$ cat src/rtl/dl_pkg.sv
// Shared definitions for the dl_* distribution blocks.
// Latency: n/a (types and constants only).
// Backpressure: n/a.
package dl_pkg;

  localparam int DL_NUM_PORTS = 8;

  typedef logic [2:0] dl_port_id_t;

endpackage

$ cat src/rtl/dl_demux8_buf_if.sv
// Stream bundle for the 1-to-8 demux: one input stream plus eight output streams.
// Latency: n/a (wiring only).
// Backpressure: in_rdy from the demux, out_rdy per port from the consumers.
// Ports: in_val/in_rdy/in_msg/in_dest (producer side), out_val/out_rdy/out_msg (consumer side).
interface dl_demux8_buf_if
  import dl_pkg::*;
#(
  parameter int NUM_BITS = 32
);

  logic                             in_val;
  logic                             in_rdy;
  logic [NUM_BITS-1:0]              in_msg;
  dl_port_id_t                      in_dest;
  logic [DL_NUM_PORTS-1:0]          out_val;
  logic [DL_NUM_PORTS-1:0]          out_rdy;
  logic [DL_NUM_PORTS*NUM_BITS-1:0] out_msg;

  // master drives the producer side and consumes the outputs
  modport master (
    output in_val, in_msg, in_dest, out_rdy,
    input  in_rdy, out_val, out_msg
  );

  // slave is the demux itself
  modport slave (
    input  in_val, in_msg, in_dest, out_rdy,
    output in_rdy, out_val, out_msg
  );

endinterface

$ cat src/rtl/dl_buf1.sv
// One-entry valid/ready register slice.
// Latency: 1 cycle from enq to deq.
// Backpressure: enq_rdy when empty or draining this cycle, so fill+drain sustains 1/cycle.
// Ports: clk, rst_n, enq_val/enq_rdy/enq_dat, deq_val/deq_rdy/deq_dat.
module dl_buf1 #(
  parameter int NUM_BITS = 32
) (
  input  logic                clk,
  input  logic                rst_n,
  input  logic                enq_val,
  output logic                enq_rdy,
  input  logic [NUM_BITS-1:0] enq_dat,
  output logic                deq_val,
  input  logic                deq_rdy,
  output logic [NUM_BITS-1:0] deq_dat
);

  logic                v;
  logic [NUM_BITS-1:0] d;

  // free when empty or when the held entry leaves this cycle
  assign enq_rdy = !v || deq_rdy;
  assign deq_val = v;
  assign deq_dat = d;

  always_ff @(posedge clk or negedge rst_n) begin
    if (!rst_n) begin
      v <= 1'b0;
      d <= '0;
    end else begin
      if (enq_val && enq_rdy) begin
        // a fill wins over a same-cycle drain: entry stays valid with new data
        v <= 1'b1;
        d <= enq_dat;
      end else if (deq_rdy) begin
        v <= 1'b0;
      end
    end
  end

endmodule

$ cat src/rtl/dl_demux8_buf.sv
// 1-to-8 stream demux steering by in_dest into one buffered entry per port; drops to disabled ports.
// Latency: 1 cycle from accepted input to out_val/out_msg of the destination port.
// Backpressure: in_rdy follows the destination entry's free state; drop path is always ready.
// Ports: clk, rst_n, port_en (per-port enable), drop_cnt (saturating), bus (slave stream bundle).
module dl_demux8_buf
  import dl_pkg::*;
#(
  parameter int NUM_BITS = 32,
  parameter int CNT_BITS = 16
) (
  input  logic                    clk,
  input  logic                    rst_n,
  input  logic [DL_NUM_PORTS-1:0] port_en,
  output logic [CNT_BITS-1:0]     drop_cnt,
  dl_demux8_buf_if.slave          bus
);

  logic                    dest_en;
  logic                    drop_fire;
  logic [DL_NUM_PORTS-1:0] enq_val;
  logic [DL_NUM_PORTS-1:0] free;
  logic [DL_NUM_PORTS-1:0] val_q;
  logic [NUM_BITS-1:0]     dat_q [DL_NUM_PORTS];

  // in_rdy depends only on dest/enable/entry state, never on in_val
  assign dest_en    = port_en[bus.in_dest];
  assign bus.in_rdy = dest_en ? free[bus.in_dest] : 1'b1;
  assign drop_fire  = bus.in_val && !dest_en;

  always_comb begin
    enq_val = '0;
    for (int i = 0; i < DL_NUM_PORTS; i++) begin
      enq_val[i] = bus.in_val && dest_en && (bus.in_dest == dl_port_id_t'(i));
    end
  end

  for (genvar g = 0; g < DL_NUM_PORTS; g++) begin : g_port
    dl_buf1 #(
      .NUM_BITS (NUM_BITS)
    ) u_buf (
      .clk     (clk),
      .rst_n   (rst_n),
      .enq_val (enq_val[g]),
      .enq_rdy (free[g]),
      .enq_dat (bus.in_msg),
      .deq_val (val_q[g]),
      .deq_rdy (bus.out_rdy[g]),
      .deq_dat (dat_q[g])
    );
  end

  assign bus.out_val = val_q;

  always_comb begin
    bus.out_msg = '0;
    for (int i = 0; i < DL_NUM_PORTS; i++) begin
      bus.out_msg[i*NUM_BITS +: NUM_BITS] = dat_q[i];
    end
  end

  // saturating drop counter: holds at all-ones instead of wrapping
  always_ff @(posedge clk or negedge rst_n) begin
    if (!rst_n) begin
      drop_cnt <= '0;
    end else if (drop_fire && (drop_cnt != {CNT_BITS{1'b1}})) begin
      drop_cnt <= drop_cnt + CNT_BITS'(1);
    end
  end

endmodule

$ cat src/flat_wrapper.sv
// flat-port wrapper written by rule: the top's interface ports become plain ports
module dl_demux8_buf_flat import dl_pkg::*;
#(
  parameter int NUM_BITS = 32,
  parameter int CNT_BITS = 16
)
  (clk, rst_n, port_en, drop_cnt, bus_in_val, bus_in_msg, bus_in_dest, bus_out_rdy, bus_in_rdy, bus_out_val, bus_out_msg);
  dl_demux8_buf_if #(.NUM_BITS(NUM_BITS)) bus_i ();
  input  logic clk;
  input  logic rst_n;
  input  logic [DL_NUM_PORTS-1:0] port_en;
  output logic [CNT_BITS-1:0] drop_cnt;
  input wire logic [$bits(bus_i.in_val)-1:0] bus_in_val;
  input wire logic [$bits(bus_i.in_msg)-1:0] bus_in_msg;
  input wire logic [$bits(bus_i.in_dest)-1:0] bus_in_dest;
  input wire logic [$bits(bus_i.out_rdy)-1:0] bus_out_rdy;
  output wire logic [$bits(bus_i.in_rdy)-1:0] bus_in_rdy;
  output wire logic [$bits(bus_i.out_val)-1:0] bus_out_val;
  output wire logic [$bits(bus_i.out_msg)-1:0] bus_out_msg;
  assign bus_i.in_val = bus_in_val;
  assign bus_i.in_msg = bus_in_msg;
  assign bus_i.in_dest = bus_in_dest;
  assign bus_i.out_rdy = bus_out_rdy;
  assign bus_in_rdy = bus_i.in_rdy;
  assign bus_out_val = bus_i.out_val;
  assign bus_out_msg = bus_i.out_msg;
  dl_demux8_buf #(.NUM_BITS(NUM_BITS), .CNT_BITS(CNT_BITS)) u_core (.clk(clk), .rst_n(rst_n), .port_en(port_en), .drop_cnt(drop_cnt), .bus(bus_i));
endmodule
$ cat config.mk
export PLATFORM = ihp-sg13g2
export DESIGN_NAME = dl_demux8_buf_flat
export DESIGN_NICKNAME = d
export VERILOG_FILES = /design/src/rtl/dl_pkg.sv /design/src/rtl/dl_demux8_buf_if.sv /design/src/rtl/dl_buf1.sv /design/src/rtl/dl_demux8_buf.sv /design/src/flat_wrapper.sv
export SDC_FILE = /design/constraint.sdc
export NUM_CORES = 1
export LEC_CHECK = 0
export ABC_AREA = 0
export ABC_CLOCK_PERIOD_IN_PS = 1670
export BUFFER_PORTS_ARGS = -buffer_cell sg13g2_buf_4
export CAP_MARGIN = 10
export CORE_MARGIN = 20
export CORE_UTILIZATION = 53
export DETAILED_ROUTE_END_ITERATION = 12
export HOLD_SLACK_MARGIN = 0.06
export PLACE_DENSITY = 0.84
export SLEW_MARGIN = 20
export SYNTH_ARGS = -nofsm -noshare
export SYNTH_HDL_FRONTEND = slang
export SYNTH_SLANG_ARGS = --single-unit
$ cat constraint.sdc
create_clock -name clk -period 1.67 [get_ports clk]
set_input_delay 0.167 -clock clk [delete_from_list [all_inputs] [get_ports clk]]
set_output_delay 0.167 -clock clk [all_outputs]
set_load 0.05 [all_outputs]
; ---- Word level (Yosys, flattened, before mapping)
; Index checks and enable logic that the tools add are counted.
[totals]
register_bits = 280
input_bits = 54
out_inout_bits = 281
elab_cells = 93
[op_classes]
add_sub_neg = 1
magnitude_cmp = 1
eq_ne = 8
n_mux = 21
n_reduce_logical = 45
[ops]
columns = op, count
row1 = $logic_and 1x1->1, 19
row2 = $mux 1, 19
row3 = $add 16x1->16 const B, 1
row4 = $ne 16x16->1 const B, 1
row5 = $reduce_bool 2->1, 8
row6 = $eq 3x3->1 const B, 4
row7 = $logic_not 1->1, 9
row8 = $logic_or 1x1->1, 8
row9 = $bmux 1 s3, 2
row10 = $eq 3x2->1 const B, 2
row11 = $lt 3x4->1 const B, 1
row12 = $eq 3x1->1 const B, 1
row13 = $logic_not 3->1, 1

; ---- Logic depth before layout (Yosys ltp)
[depth]
depth_word = 6
ltp_mapped = 9
depth_no_buf = 4

; ---- Modules after synthesis
; From an unflattened synthesis, not the netlist that was laid out.
[unflattened]
cells_unflattened = 666
hier_area_um2 = 20297.7
[modules_own_cells]
columns = module, instances, cells_each, area_per_inst_um2, seq_area_each_um2
row1 = dl_buf1, 8, 71, 2306.1, 1616.6
row2 = dl_demux8_buf, 1, 98, 1848.9, 783.8

; ---- Worst setup path before layout
; Ideal clock, no wire load.
[synth_path]
path_kind = register to register
from = register u_core.drop_cnt[0]
to = register u_core.drop_cnt[11]
setup_ns = 0.132
arrival_ns = 1.198
required_ns = 1.538
setup_slack_ns = 0.339
stages_incl_launch_ff = 7
path_buffers = 2
period_less_slack_ns = 1.331
path_cell_list = dfrbpq_1 -> buf_2 -> nand4_1 -> nor4_2 -> buf_8 -> nor4_1 -> xor2_1
[synth_between]
elab_chain_len = 2
elab_cells_between_ends = 3
classes_between = add/sub: 1 / eq/ne: 1 / reduce/logical: 1
[synth_lines]
columns = item, line
row1 = "start, declared", dl_demux8_buf.sv:14  ; output logic [CNT_BITS-1:0] drop_cnt,
row2 = "start signal, assigned", dl_demux8_buf.sv:66  ; drop_cnt <= drop_cnt + CNT_BITS'(1);
row3 = branches (longest 2 deep; another with $add 16x1->16), --
; Several ways; the timed one is not identified.
; A chain may end at the register's enable or synchronous reset.

; ---- Final worst setup path
[layout_path]
from = register u_core.drop_cnt[0]
to = register u_core.drop_cnt[7]
; The elaborated chain is that of the path after synthesis.

==> results.md <==
* Status: finished, final reports clean
* Initial Utilization at 54.7%
* Area leader, netlist: dfrbpq_1
* Final std cells w/o fill at 1134
* First-pass GRT wire length at 68800 um
* TritonCTS clock tree: built
* Die area at 56800 um^2
* Arrival time at the worst endpoint at 1.62 ns
* Post-Syn Area at 20900 um^2
* Total number of vias at 7149
* Grt ovf at 0
* Hold path startpoint: bus_in_msg[6]
* Worst R2R Path Depth at 5
* Unique masters post-synth at 27
* Antenna viol nets, final at 0
* Mux cell area share after synthesis at 23.4%
* Layout cell share with drive strength beyond 1 at 37.5%
* Most frequent cells in the layout: buf_4, dfrbpq_1, mux2_1, buf_1, buf_16
* Core Area at 38100 um^2
* Synthesized flop and latch total at 280
* Leading cell type in the layout, fill and taps excluded: buf_4
* Antenna diodes at 0
* Worst Setup SP: u_core.drop_cnt[0]$_DFFE_PN0P_
* CTS H-tree lvls at 3
* Worst-path clk slew at 0.02 ns
* Max Clock Freq at 692 MHz
* Inst Count DP at 1077
* Cells after Synth at 707
* Slew margin rel. at 87.5%
* Synthesized area per cell at 29.5 um^2
* Largest cells by area after synthesis: dfrbpq_1, mux2_1, buf_16, buf_4, buf_8
* Setup crit start kind: register
* Vias/cell at 6.30
* Post-layout util at 72.1%
* Max-slew violation count at 0
* Ys Warns at 1
* CTS Root Cell: buf_8
* XOR/XNOR Fraction of Synth Area at 0.975%
* Crit. End Element: register
* Remaining DRCs at 0
* Worst hold path type: primary input to register
* Worst-margin pin slew at 0.313 ns
* Post-synthesis compound-gate area fraction at 0.0609%
* Number of global-route vias before repair at 7849
* Pwr/cell area at 910 nW/um^2
* Final setup viols at 0
* Critical path destination: u_core.drop_cnt[7]$_DFFE_PN0P_
* Final Skew at 0.00909 ns
* Synthesis-to-layout area growth at 31.7%
* Worst-case hold slack at 0.0892 ns
* Place WS at 0.0863 ns
* GRT Overall Usage at 10.9%
* Port Buffers at 334
* RR Startpoint: u_core.drop_cnt[0]$_DFFE_PN0P_
* Initial DRC count at 361
* # resized after CTS at 0
* Die width at 238 um
* Path type of the worst setup path: register to register
* Tap cell count at 0
* Worst vdd ir at 23.6 mV
* RSZ-0062 raised after global routing: no
* Crit path time final at 1.45 ns
* Max-fanout violation count at 0
* Final Hold Violating Endpoints at 0
* DP HPWL at 37300 um
* Seq/Total Area, Yosys at 65.8%
* Initial antenna violation count at 0
* Die height at 238 um
* Final Wtd Congestion at 0.595
* Setup_tns at 0 ns
* CP required at 1.84 ns
* Final nets at 1185
* Clock Path Buffers at 3
* CTS Buf Count at 44
* Simple-Gate Fraction of Synth Area at 3.07%
* Pin count of the biggest net entering global routing at 9
* Area share of the leading cell type in the synthesized netlist at 65.8%
* Tcrit/Tclk final at 86.5%
* Routed WL per cell at 42.0 um
* Total Wirelength at 47600 um
* Clock Sink Count at 280
* Max Cap Violations at 0
* Rows at 51
* Final worst slack at 0.225 ns
* LEAKAGE at 966 nW
* Main combinational cell family by area after synthesis: multiplexers
* Skew-Pair Late Insertion Delay at 0.30 ns
* Boundary pin count at 335
* Worst r2r dst: u_core.drop_cnt[7]$_DFFE_PN0P_
* R2R Setup Slk at 0.22 ns
* Post-Syn Nets at 761
* Critical Path Fanout Max at 8
* Drt first pass iters at 4
[worst max-delay path, stage by stage (launching register included)]
cell      delay, ns
dfrbpq_1       0.25
nand4_1        0.29
nor4_2         0.35
buf_1          0.23
nor4_1         0.09
xor2_1         0.11
[logic make-up after synthesis]
| family | after synthesis |
|---|---|
| buffers and inverters | 82 |
| and+or+nand+nor | 65 |
| AOI/OAI and AO/OA | 1 |
| muxes | 265 |
| xor gates and xnor gates | 14 |
| DFF | 280 |
[timing repair]
item,in CTS,in global routing
hold endpoints to repair,3,10
setup buffers,0,0
hold buffers,2,6
[worst min path at each step]
stage / end / slack [ns] / depth (start not counted)
2_1_floorplan: u_core.drop_cnt[0]$_DFFE_PN0P_ / 0.26 / 0
3_3_place_gp: u_core.drop_cnt[7]$_DFFE_PN0P_ / 0.29 / 1
3_5_place_dp: u_core.drop_cnt[12]$_DFFE_PN0P_ / 0.29 / 1
4_1_cts: u_core.g_port[5].u_buf.deq_dat[9]$_DFFE_PN0P_ / 0.06 / 2
5_1_grt: u_core.g_port[2].u_buf.deq_dat[11]$_DFFE_PN0P_ / 0.06 / 2
6_report: u_core.g_port[6].u_buf.deq_dat[6]$_DFFE_PN0P_ / 0.09 / 2
[flip-flops by register name, summed over array words and instances (netlist names)]
register and count:
u_core.drop_cnt 16, u_core.g_port.u_buf.deq_dat 256, u_core.g_port.u_buf.deq_val 8
[synth_stat cells]
| master | count |
|---|---|
| inv_1 | 1 |
| and2_1 | 2 |
| dfrbpq_1 | 280 |
| buf_4 | 34 |
| inv_2 | 1 |
| xnor2_1 | 1 |
| nand3_1 | 4 |
| nor3_1 | 7 |
| nand2_1 | 11 |
| mux2_1 | 257 |
| buf_16 | 11 |
| buf_1 | 20 |
| or3_1 | 1 |
| nor2_1 | 2 |
| mux4_1 | 3 |
| mux2_2 | 5 |
| a21o_1 | 1 |
| buf_2 | 7 |
| and4_1 | 1 |
| nand4_1 | 15 |
| nand2b_1 | 10 |
| nor2b_1 | 2 |
| or2_1 | 1 |
| xor2_1 | 13 |
| nor4_2 | 2 |
| nor4_1 | 7 |
| buf_8 | 8 |
[power by group]
part           internal (W)  total, W  switching, W
logic               0.00270   0.00687       0.00417
registers            0.0115    0.0123      0.000834
clock network       0.00386   0.00581       0.00195
[cell type report]
class                   instances  area, um^2
multi-input cells             345        5730
flip-flops and latches        280       13700
repair buffers                458        5980
fillers                      1416       10700
inverters                       2        12.7
clock buffers                  49        2030
[per-layer routing]
layer / up-vias / global-route usage [%] / wire length [um]
Metal1: 3552 / - / -
Metal2: 3474 / 26.9 / 25600
Metal3: 119 / 17.2 / 21000
Metal4: 4 / 0.403 / 935
Metal5: - / 0 / 11
[per-stage QoR]
stage | area (um^2) | total power (W)
CTS | 27400 | 0.0251
detailed placement | 25300 | 0.0193
global route | 27500 | 0.0257
global placement | 25300 | 0.0191
finish | 27500 | 0.0250
floorplan | 20900 | 0.0162
No activity file was read; power rests on OpenSTA's default activity.
